==> src/rtl/meter_pkg.sv <==
// Shared state encoding and channel tags for the stereo meter channel scheduler.
package meter_pkg;

  typedef logic [1:0] state_t;

  localparam state_t ST_IDLE       = 2'd0;
  localparam state_t ST_ISSUE      = 2'd1;
  localparam state_t ST_WAIT_ARRAY = 2'd2;

  localparam logic CH_LEFT  = 1'b1;
  localparam logic CH_RIGHT = 1'b0;

endpackage

==> src/rtl/meter_rr_arbiter.sv <==
// Two-requester round-robin arbiter; request/grant bits are indexed by channel tag.
module meter_rr_arbiter
  import meter_pkg::*;
(
  input  logic [1:0] req_i,
  input  logic       last_i,
  output logic [1:0] gnt_o
);

  always_comb begin
    gnt_o = req_i;
    // Contention goes to whichever channel was not served last.
    if (req_i[CH_LEFT] && req_i[CH_RIGHT]) begin
      gnt_o = 2'b00;
      if (last_i == CH_LEFT) gnt_o[CH_RIGHT] = 1'b1;
      else                   gnt_o[CH_LEFT]  = 1'b1;
    end
  end

endmodule

==> src/rtl/menter_channel_scheduler.sv <==
// Serialises left/right level requests through one external position-to-array
// converter and publishes complete stereo frames to the display driver.
//   state         | meaning
//   ST_IDLE       | arbitrate and accept one level request
//   ST_ISSUE      | offer the registered request to the converter
//   ST_WAIT_ARRAY | wait for the converter's bar array
module menter_channel_scheduler
  import meter_pkg::*;
#(
  parameter  int WIDTH = 32,
  localparam int POS_W = $clog2(WIDTH)
) (
  input  logic             clk,
  input  logic             reset_n,
  input  logic             l_valid,
  output logic             l_ready,
  input  logic [POS_W-1:0] l_position,
  input  logic             r_valid,
  output logic             r_ready,
  input  logic [POS_W-1:0] r_position,
  output logic             c_valid,
  input  logic             c_ready,
  output logic             c_is_left,
  output logic [POS_W-1:0] c_position,
  input  logic             a_valid,
  output logic             a_ready,
  input  logic [WIDTH-1:0] a_array,
  output logic             f_valid,
  input  logic             f_ready,
  output logic [WIDTH-1:0] f_left,
  output logic [WIDTH-1:0] f_right,
  output logic             overrun
);

  state_t           state_q, state_d;
  logic             last_q;
  logic             c_is_left_q;
  logic [POS_W-1:0] c_position_q;
  logic [WIDTH-1:0] buf_l_q, buf_r_q, f_left_q, f_right_q;
  logic             fresh_l_q, fresh_l_d, fresh_r_q, fresh_r_d;
  logic             f_valid_q, f_valid_d, overrun_q, overrun_d;
  logic [1:0]       gnt;
  logic             in_idle, accept, store, store_l, store_r, publish;

  meter_rr_arbiter u_arb (
    .req_i  ({l_valid, r_valid}),
    .last_i (last_q),
    .gnt_o  (gnt)
  );

  assign in_idle = (state_q == ST_IDLE);
  assign l_ready = in_idle && gnt[CH_LEFT];
  assign r_ready = in_idle && gnt[CH_RIGHT];
  assign accept  = (l_valid && l_ready) || (r_valid && r_ready);
  assign c_valid = (state_q == ST_ISSUE);
  assign a_ready = (state_q == ST_WAIT_ARRAY);
  assign store   = a_valid && a_ready;
  assign store_l = store && (c_is_left_q == CH_LEFT);
  assign store_r = store && (c_is_left_q == CH_RIGHT);
  // Publish reads the registered working buffers, so a coinciding store lands in the next frame.
  assign publish = fresh_l_q && fresh_r_q && (!f_valid_q || f_ready);

  always_comb begin
    state_d = state_q;
    case (state_q)
      ST_IDLE:       if (accept)  state_d = ST_ISSUE;
      ST_ISSUE:      if (c_ready) state_d = ST_WAIT_ARRAY;
      ST_WAIT_ARRAY: if (a_valid) state_d = ST_IDLE;
      default:                    state_d = ST_IDLE;
    endcase
  end

  always_comb begin
    fresh_l_d = fresh_l_q && !publish;
    fresh_r_d = fresh_r_q && !publish;
    if (store_l) fresh_l_d = 1'b1;
    if (store_r) fresh_r_d = 1'b1;
    f_valid_d = publish || (f_valid_q && !f_ready);
    // Only a write that destroys an unpublishable complete frame counts as an overrun.
    overrun_d = overrun_q || (store && fresh_l_q && fresh_r_q && !publish);
  end

  always_ff @(posedge clk or negedge reset_n) begin
    if (!reset_n) begin
      state_q      <= ST_IDLE;
      last_q       <= CH_RIGHT;
      c_is_left_q  <= 1'b0;
      c_position_q <= '0;
      buf_l_q      <= '0;
      buf_r_q      <= '0;
      f_left_q     <= '0;
      f_right_q    <= '0;
      fresh_l_q    <= 1'b0;
      fresh_r_q    <= 1'b0;
      f_valid_q    <= 1'b0;
      overrun_q    <= 1'b0;
    end else begin
      state_q   <= state_d;
      fresh_l_q <= fresh_l_d;
      fresh_r_q <= fresh_r_d;
      f_valid_q <= f_valid_d;
      overrun_q <= overrun_d;
      if (accept) begin
        last_q       <= gnt[CH_LEFT];
        c_is_left_q  <= gnt[CH_LEFT];
        c_position_q <= gnt[CH_LEFT] ? l_position : r_position;
      end
      if (store_l) buf_l_q <= a_array;
      if (store_r) buf_r_q <= a_array;
      if (publish) begin
        f_left_q  <= buf_l_q;
        f_right_q <= buf_r_q;
      end
    end
  end

  assign c_is_left  = c_is_left_q;
  assign c_position = c_position_q;
  assign f_valid    = f_valid_q;
  assign f_left     = f_left_q;
  assign f_right    = f_right_q;
  assign overrun    = overrun_q;

endmodule

==> config.mk <==
export PLATFORM = asap7
export DESIGN_NAME = menter_channel_scheduler
export DESIGN_NICKNAME = d
export VERILOG_FILES = /design/src/rtl/meter_pkg.sv /design/src/rtl/meter_rr_arbiter.sv /design/src/rtl/menter_channel_scheduler.sv
export SDC_FILE = /design/constraint.sdc
export NUM_CORES = 1
export LEC_CHECK = 0
export BUFFER_PORTS_ARGS = -buffer_cell BUFx2_ASAP7_75t_R
export CAP_MARGIN = 20
export CORE_ASPECT_RATIO = 0.9
export CORE_MARGIN = 1
export CORE_UTILIZATION = 51
export CORNER = BC
export CTS_CLUSTER_SIZE = 24
export DETAILED_ROUTE_END_ITERATION = 12
export GPL_ROUTABILITY_DRIVEN = 0
export PLACE_DENSITY = 0.78
export RECOVER_POWER = 50
export REMOVE_ABC_BUFFERS = 1
export SLEW_MARGIN = 20
export SYNTH_ARGS = -nofsm -noshare
export SYNTH_HDL_FRONTEND = slang
export SYNTH_HIERARCHICAL = 1
export SYNTH_MINIMUM_KEEP_SIZE = 0
export SYNTH_SLANG_ARGS = --single-unit
==> constraint.sdc <==
# times in ps, capacitances in fF
create_clock -name clk -period 190 [get_ports clk]
set_input_delay 9.5 -clock clk [delete_from_list [all_inputs] [get_ports clk]]
set_output_delay 9.5 -clock clk [all_outputs]
set_load 2 [all_outputs]
==> tab_implementation.tex, run 1 <==
\begin{tabular}{lr}
\hline
Metric & Value \\
\hline
\multicolumn{2}{l}{\textbf{Clocking}} \\
\quad Clock network latency to the later pin of the worst-skew pair & 68 ps \\
\quad Number of buffers between clock root and the deepest sink & 2 \\
\quad Total CTS buffers & 17 \\
\quad Clock Sinks & 140 \\
\quad Master cell of the clock root buffer & BUFx4\_ASAP7\_75t\_R \\
\quad TritonCTS clock tree & built \\
\quad Worst-path clk slew & 12 ps \\
\quad Level count of the clock H-tree & 4 \\
\multicolumn{2}{l}{\textbf{Critical path}} \\
\quad Cell with the largest stage delay on the worst path & BUFx2\_ASAP7\_75t\_R \\
\quad Required time of the critical path & 235 ps \\
\quad Worst setup path class & register to register \\
\quad Critical path startpoint category & register \\
\quad FF-to-FF path depth & 4 \\
\quad Cell Chain, Critical Path & OR2x2 > BUFx2 > AO21x1 > OA21x2 \\
\quad Max incr delay on CP & 57 ps \\
\quad Top fanout value on the critical path & 40 \\
\quad Capturing element type of the critical path & register \\
\quad Data arrival time of the critical path & 237 ps \\
\multicolumn{2}{l}{\textbf{Synthesis}} \\
\quad Compound-cell area share of the yosys netlist & 0.223 \\
\quad Cell accounting for the most synthesized area & DFFASRHQNx1\_ASAP7\_75t\_R \\
\quad Main combinational cell family by area after synthesis & compound AO/OA/AOI/OAI gates \\
\quad Simple-Gate Fraction of Synth Area & 0.100 \\
\quad Seq cells post-synth & 140 \\
\quad Part of the Yosys area used for sequential elements & 0.562 \\
\quad Share of flip-flops with an asynchronous set or reset after synthesis & 1.00 \\
\quad Gate Count Post-Synth & 638 \\
\quad Top post-synthesis cells by area & DFFASRHQNx1\_ASAP7\_75t\_R, AND5x1\_ASAP7\_75t\_R, OA21x2\_ASAP7\_75t\_R, AO21x1\_ASAP7\_75t\_R, AO21x2\_ASAP7\_75t\_R \\
\quad Primary flip-flop cell chosen by synthesis mapping & DFFASRHQNx1\_ASAP7\_75t\_R \\
\quad Share of the synthesized area in the top cell type & 0.562 \\
\quad Adder-cell area share of the yosys netlist & 0 \\
\quad Netlist area before placement & 94.5 sq um \\
\quad Xor-xnor portion of the synthesized cell area & 0 \\
\quad Syn Area/Cell & 0.148 sq um \\
\quad Number of distinct library cells after synthesis & 23 \\
\quad Count of warnings emitted by yosys & 33 \\
\multicolumn{2}{l}{\textbf{Run status}} \\
\quad Status & complete, but fails checks \\
\quad Violated checks & setup timing \\
\multicolumn{2}{l}{\textbf{Route}} \\
\quad Number of DRC markers in iteration 0 & 201 \\
\quad Number of detailed-route iterations in the first pass & 3 \\
\quad Routed WL per cell & 1.87 um \\
\quad Routed length on M3 & 1030 um \\
\quad Detailed-routing wirelength on M2 & 714 um \\
\quad Final routed DRC violation total & 0 \\
\quad Via total after detailed routing & 7648 \\
\quad Post-route ant nets & 0 \\
\quad M4 WL post-DR & 332 um \\
\quad Post-DR vias/cell & 6.69 \\
\quad Final wirelength & 2140 um \\
\multicolumn{2}{l}{\textbf{Die}} \\
\quad Placeable core region & 182 sq um \\
\quad Count of boundary I/O pins & 125 \\
\quad Die W & 16.3 um \\
\quad Effective utilization at floorplan & 0.520 \\
\quad Die boundary height & 14.9 um \\
\quad Number of placement rows & 47 \\
\quad Die Footprint & 244 sq um \\
\multicolumn{2}{l}{\textbf{GRT}} \\
\quad GRT overflow & 0 \\
\quad Global-route wire length before repair & 3430 um \\
\quad Maximum number of pins on one net before global-route repair & 65 \\
\quad Vias in the first global route & 6984 \\
\quad Global Route Usage Sum & 0.108 \\
\multicolumn{2}{l}{\textbf{Layout}} \\
\quad Count of antenna diodes in the layout & 0 \\
\quad Area growth syn-to-layout & 33.9\% \\
\quad Final-stage net count & 1086 \\
\quad Commonest cells after routing, fill and taps aside & BUFx2\_ASAP7\_75t\_R, DFFASRHQNx1\_ASAP7\_75t\_R, TIEHIx1\_ASAP7\_75t\_R \\
\quad Layout Utilization & 0.697 \\
\quad Number of standard cells in the final layout excluding fillers & 1143 \\
\quad Share of post-route cells with drive strength above 1 & 0.451 \\
\quad Leading cell type in the layout, fill and taps excluded & BUFx2\_ASAP7\_75t\_R \\
\multicolumn{2}{l}{\textbf{Place}} \\
\quad DP HPWL & 1290 um \\
\quad \# port buffers & 124 \\
\quad Pre-CTS setup slack & 13.7 ps \\
\quad Instance count after placement with tap cells included & 965 \\
\multicolumn{2}{l}{\textbf{Timing}} \\
\quad Number of endpoints with negative hold slack in the final report & 0 \\
\quad Max-slew violation count & 0 \\
\quad Normalized max-slew margin & 0.459 \\
\quad Min cycle time layout & 192 ps \\
\quad Least-Margin Pin Slew & 173 ps \\
\quad Count of final setup violators & 5 \\
\quad Fmax & 5210 MHz \\
\quad Period utilisation layout & 1.01 \\
\quad Maximum clock skew at final layout & 5.32 ps \\
\quad Unrepaired setup endpoints after global routing & true \\
\quad Worst hold margin & 2.30 ps \\
\quad PnR worst setup slack & -2.09 ps \\
\multicolumn{2}{l}{\textbf{Pwr}} \\
\quad IR drop worst, VDD & 11.6 mV \\
\quad Leakage & 57.3 nW \\
\quad Areal power density over the cells & 48100 nW/um\^{}2 \\
\multicolumn{2}{l}{\textbf{Job}} \\
\quad Count of maximum capacitance violations & 0 \\
\multicolumn{2}{l}{\textbf{Worst hold path}} \\
\quad Hold-critical path depth & 5 \\
\quad Hold/Removal Path Class & primary input to register \\
\hline
\end{tabular}
[critical path: cells and delay by family (launching register included)]
family / cells / cell delay, ps
buf+inv: 1 / 57
compound gates: 2 / 41
flops: 1 / 45
simple gates: 1 / 22
[cells in the mapped netlist, types with 2 or more instances]
master / instances
DFFASRHQNx1_ASAP7_75t_R: 140
INVx1_ASAP7_75t_R: 138
AO21x1_ASAP7_75t_R: 78
OA21x2_ASAP7_75t_R: 70
AND5x1_ASAP7_75t_R: 64
AO21x2_ASAP7_75t_R: 60
BUFx2_ASAP7_75t_R: 32
BUFx3_ASAP7_75t_R: 18
AND2x2_ASAP7_75t_R: 9
BUFx6f_ASAP7_75t_R: 4
AND3x1_ASAP7_75t_R: 3
AO22x1_ASAP7_75t_R: 3
INVx2_ASAP7_75t_R: 3
OAI21x1_ASAP7_75t_R: 3
OR4x1_ASAP7_75t_R: 3
AOI21x1_ASAP7_75t_R: 2
NAND2x1_ASAP7_75t_R: 2
[through the flow]
stage / TNS, ps / power (mW) / instance area, sq um
after floorplan: -10798 / 4.08 / 96.1
after global placement: 0 / 4.76 / 111
after detailed placement: 0 / 4.79 / 111
after CTS: -0.821 / 6.04 / 125
after global routing: -16.6 / 6.27 / 127
final: -8.00 / 6.08 / 127
[timing repair]
| item | in CTS | in global routing |
|---|---|---|
| endpoints found under the setup margin | 3 | 2 |
| setup buffers | 3 | 3 |
| endpoints found under the hold margin | 130 | 39 |
| pin swaps | 2 | 0 |
| gates cloned | 0 | 1 |
| gates resized for setup | 2 | 2 |
| hold buffers | 126 | 15 |
[cell type report]
cell class	count	area (sq um)
Clock buffer	23	4.55
Clock inverter	8	0.656
Fill cell	922	55.1
Inverter	142	6.31
Multi-Input combinational cell	301	30.6
Sequential cell	140	53.1
Tap cell	94	2.74
Tie cell	140	6.12
Timing Repair Buffer	295	22.5
[logic make-up after synthesis]
group,Yosys count
buffers and inverters,196
and+or+nand+nor,85
AOI/OAI and AO/OA,216
DFF,140
other,1
[state kept, by name, indices dropped and copies added (netlist names)]
register    cells
buf_l_q        32
fresh_r_q       1
f_valid         1
f_left         32
overrun         1
c_is_left       1
buf_r_q        32
c_position      5
state_q         2
f_right        32
fresh_l_q       1
[per-layer routing]
layer / global-route usage / part of all wire / vias up
M5: 0.0317 / 0.031 / 0
M4: 0.0383 / 0.16 / 83
M3: 0.208 / 0.48 / 661
M2: 0.256 / 0.33 / 4097
M1: - / - / 2807
M6: 0 / 0 / 0
M7: 0 / 0 / -
[power by group]
group / switching, mW / leakage (nW) / total (mW) / internal [mW]
registers: 0.183 / 16.2 / 2.11 / 1.93
clock network: 0.451 / 4.79 / 1.14 / 0.694
logic: 1.38 / 36.4 / 2.82 / 1.45
[final timing paths]
kind / to / slack [ps] / start
min: buf_l_q[18] / 2 / a_array[18]
max reg2reg: f_left[0] / -2 / f_valid
max: f_left[0] / -2 / f_valid
max in group asynchronous: buf_l_q[1] / 121 / reset_n
min reg2reg: f_left[22] / 40 / buf_l_q[22]
min in group asynchronous: buf_r_q[19] / 17 / reset_n
Power figures use the tool's default switching activity.
==> inputs of run 2 (changes only) <==
--- a/config.mk
+++ b/config.mk
@@ -5,11 +5,12 @@
 export SDC_FILE = /design/constraint.sdc
 export NUM_CORES = 1
 export LEC_CHECK = 0
+export ABC_AREA = 1
 export BUFFER_PORTS_ARGS = -buffer_cell BUFx2_ASAP7_75t_R
 export CAP_MARGIN = 20
 export CORE_ASPECT_RATIO = 0.9
 export CORE_MARGIN = 1
-export CORE_UTILIZATION = 51
+export CORE_UTILIZATION = 52
 export CORNER = BC
 export CTS_CLUSTER_SIZE = 24
 export DETAILED_ROUTE_END_ITERATION = 12
==> run 2 against run 1 <==
Effect of this change:
- the flow now finishes without violations
- combinational power increased by 6%
- wire length down 4.9%
- via count fell by 3.6%
- largest cell class unchanged
==> tab_implementation.tex, run 2 <==
\begin{tabular}{lr}
\hline
Metric & Value \\
\hline
\multicolumn{2}{l}{\textbf{Pwr}} \\
\quad Leakage & 66.5 nW \\
\quad Areal power density over the cells & 45700 nW/um\^{}2 \\
\quad IR drop worst, VDD & 12.6 mV \\
\quad Overall power after layout & 6.47 mW \\
\multicolumn{2}{l}{\textbf{Critical path}} \\
\quad Capturing element type of the critical path & output pin \\
\quad Required time of the critical path & 181 ps \\
\quad Worst r2r src & fresh\_r\_q \\
\quad Worst setup path class & register to output pin \\
\quad Max incr delay on CP & 46 ps \\
\quad Critical path startpoint category & register \\
\quad Cell Chain, Critical Path & INVx2 > INVx2 > AOI21x1 > INVx2 > NOR2x1 > BUFx3 \\
\quad Launching instance or port of the critical path & c\_is\_left \\
\quad Worst R2R End & f\_left[26] \\
\quad Cell with the largest stage delay on the worst path & DFFASRHQNx1\_ASAP7\_75t\_R \\
\quad Dominant delay contributor by cell family on the critical path & buffers and inverters \\
\quad Top fanout value on the critical path & 5 \\
\quad Register-to-register setup slack & 6 ps \\
\quad FF-to-FF path depth & 7 \\
\quad Buffers and inverters on the worst path & 4 \\
\quad Critical path endpoint & r\_ready \\
\quad Cell depth of the worst setup path & 6 \\
\quad Most common cell on crit path & INVx2\_ASAP7\_75t\_R \\
\quad Data arrival time of the critical path & 179 ps \\
\multicolumn{2}{l}{\textbf{Synthesis}} \\
\quad Count of warnings emitted by yosys & 33 \\
\quad Share of flip-flops with an asynchronous set or reset after synthesis & 1.00 \\
\quad Share of the synthesized area in the top cell type & 0.516 \\
\quad Part of the Yosys area used for sequential elements & 0.516 \\
\quad Gate Count Post-Synth & 671 \\
\quad Most frequent cell after synthesis & INVx1\_ASAP7\_75t\_R \\
\quad Number of distinct library cells after synthesis & 22 \\
\quad Syn Area/Cell & 0.153 sq um \\
\quad Seq cells post-synth & 140 \\
\quad Primary flip-flop cell chosen by synthesis mapping & DFFASRHQNx1\_ASAP7\_75t\_R \\
\quad Cell accounting for the most synthesized area & DFFASRHQNx1\_ASAP7\_75t\_R \\
\quad Top post-synthesis cells by area & DFFASRHQNx1\_ASAP7\_75t\_R, AOI21x1\_ASAP7\_75t\_R, OAI21x1\_ASAP7\_75t\_R, INVx1\_ASAP7\_75t\_R, NAND2x2\_ASAP7\_75t\_R \\
\quad Netlist area before placement & 103 sq um \\
\quad Most numerous cell types in the synthesized netlist & INVx1\_ASAP7\_75t\_R, DFFASRHQNx1\_ASAP7\_75t\_R, AOI21x1\_ASAP7\_75t\_R, OAI21x1\_ASAP7\_75t\_R, NAND2x2\_ASAP7\_75t\_R \\
\multicolumn{2}{l}{\textbf{GRT}} \\
\quad GRT overflow & 0 \\
\quad Vias in the first global route & 7242 \\
\quad Global-route wire length before repair & 3380 um \\
\quad Maximum number of pins on one net before global-route repair & 50 \\
\quad Global Route Usage Sum & 0.102 \\
\multicolumn{2}{l}{\textbf{Timing}} \\
\quad Maximum clock skew at final layout & 3.77 ps \\
\quad Unrepaired setup endpoints after global routing & true \\
\quad Fmax & 5320 MHz \\
\quad PnR worst setup slack & 1.96 ps \\
\quad Least-Margin Pin Slew & 150 ps \\
\quad Min cycle time layout & 188 ps \\
\quad Max-slew violation count & 0 \\
\quad Count of final setup violators & 0 \\
\quad Normalized max-slew margin & 0.532 \\
\quad Number of endpoints with negative hold slack in the final report & 0 \\
\quad Period utilisation layout & 0.990 \\
\multicolumn{2}{l}{\textbf{Layout}} \\
\quad Final-layout fill cell count & 893 \\
\quad Area growth syn-to-layout & 37.4\% \\
\quad Commonest cells after routing, fill and taps aside & BUFx2\_ASAP7\_75t\_R, INVx1\_ASAP7\_75t\_R, DFFASRHQNx1\_ASAP7\_75t\_R, TIEHIx1\_ASAP7\_75t\_R, AOI21x1\_ASAP7\_75t\_R \\
\quad Leading cell type in the layout, fill and taps excluded & BUFx2\_ASAP7\_75t\_R \\
\quad Final-stage net count & 1211 \\
\quad Layout Utilization & 0.722 \\
\quad Count of antenna diodes in the layout & 0 \\
\quad Share of post-route cells with drive strength above 1 & 0.399 \\
\multicolumn{2}{l}{\textbf{Die}} \\
\quad Effective utilization at floorplan & 0.526 \\
\quad Count of boundary I/O pins & 125 \\
\quad Number of placement rows & 49 \\
\quad Die Footprint & 258 sq um \\
\quad Placeable core region & 196 sq um \\
\quad Die W & 16.8 um \\
\quad Die boundary height & 15.3 um \\
\multicolumn{2}{l}{\textbf{Clocking}} \\
\quad Clock network latency to the later pin of the worst-skew pair & 62 ps \\
\quad Total CTS buffers & 17 \\
\quad Worst-path clk slew & 12 ps \\
\quad Number of buffers between clock root and the deepest sink & 2 \\
\quad TritonCTS clock tree & built \\
\quad Clock Sinks & 140 \\
\quad Level count of the clock H-tree & 4 \\
\quad Master cell of the clock root buffer & BUFx4\_ASAP7\_75t\_R \\
\multicolumn{2}{l}{\textbf{Job}} \\
\quad Count of maximum capacitance violations & 0 \\
\multicolumn{2}{l}{\textbf{Place}} \\
\quad \# port buffers & 124 \\
\quad DP HPWL & 1310 um \\
\quad Pre-CTS setup slack & 17.0 ps \\
\multicolumn{2}{l}{\textbf{Route}} \\
\quad Number of DRC markers in iteration 0 & 120 \\
\quad Number of detailed-route iterations in the first pass & 4 \\
\quad Post-route ant nets & 0 \\
\quad Final wirelength & 2040 um \\
\quad Post-DR vias/cell & 5.79 \\
\quad Via total after detailed routing & 7369 \\
\quad Routed WL per cell & 1.60 um \\
\quad Final routed DRC violation total & 0 \\
\multicolumn{2}{l}{\textbf{Worst hold path}} \\
\quad Hold/Removal Path Class & primary input to register \\
\multicolumn{2}{l}{\textbf{Run status}} \\
\quad Status & finished, final reports clean \\
\hline
\end{tabular}
[run 2: what timing repair did]
| item | in CTS | in global routing |
|---|---|---|
| setup buffers | 3 | 4 |
| pin swaps | 0 | 3 |
| hold buffers | 204 | 1 |
| setup endpoints to repair | 3 | 30 |
| cloned | 0 | 1 |
| gates resized for setup | 4 | 12 |
| endpoints found under the hold margin | 110 | 1 |
[run 2: routing by layer]
| metal | track usage | vias up | wire (um) |
|---|---|---|---|
| M1 | - | 2858 | - |
| M3 | 0.219 | 432 | 1080 |
| M7 | 0 | - | 0 |
| M5 | 0.0291 | 0 | 66 |
| M6 | 0 | 0 | 0 |
| M4 | 0.0305 | 86 | 205 |
| M2 | 0.216 | 3993 | 689 |
[run 2: kinds of logic (layout without fill, tap and decap cells)]
group	count (synthesis)	count (layout)	synth area share
buffers and inverters	226	591	0.135
other	1	140	0.000425
flip-flops	140	140	0.516
AND/OR/NAND/NOR	89	89	0.105
AO/OA/AOI/OAI	215	215	0.243
[run 2: worst min-delay path by stage]
stage	start	to	slack, ps	depth (start not counted)
finish	a_valid	state_q[1]	3	6
global route	r_valid	c_position[0]	3	5
CTS	a_valid	state_q[1]	0.2	6
detailed placement	reset_n	f_left[26]	25	1
global placement	reset_n	f_left[26]	25	1
floorplan	reset_n	buf_l_q[0]	-7	0
[run 2: layout make-up]
class / instances / area, sq um / share of cell area
clock buffers: 22 / 4.53 / 0.0321
clock inverters: 10 / 1.11 / 0.00784
inverters: 190 / 8.44 / 0.0597
multi-input cells: 304 / 36.3 / 0.257
flip-flops and latches: 140 / 53.1 / 0.375
well taps: 98 / 2.86 / 0.0202
tie cells: 140 / 6.12 / 0.0433
repair buffers: 369 / 29.0 / 0.205
[run 2: metrics by stage]
step	TNS, ps	cells	hold slack, ps	area (sq um)
2_1_floorplan	-26033	774	-7.40	104
3_3_place_gp	0	1028	24.5	120
3_5_place_dp	0	1028	24.7	120
4_1_cts	-1.50	1267	0.174	140
5_1_grt	-10.4	1273	2.65	141
6_report	0	1273	3.42	141
[run 2: tightest hold or removal path: cells and delay by family]
family                 cells  cell delay [ps]
buffers and inverters      5               53
AOI/OAI and AO/OA          1               13
[run 2: power by group]
part / switching [mW] / internal, mW / leakage [nW]
clock: 0.478 / 0.705 / 5.03
sequential: 0.334 / 1.95 / 16.4
combinational: 1.77 / 1.23 / 45.0
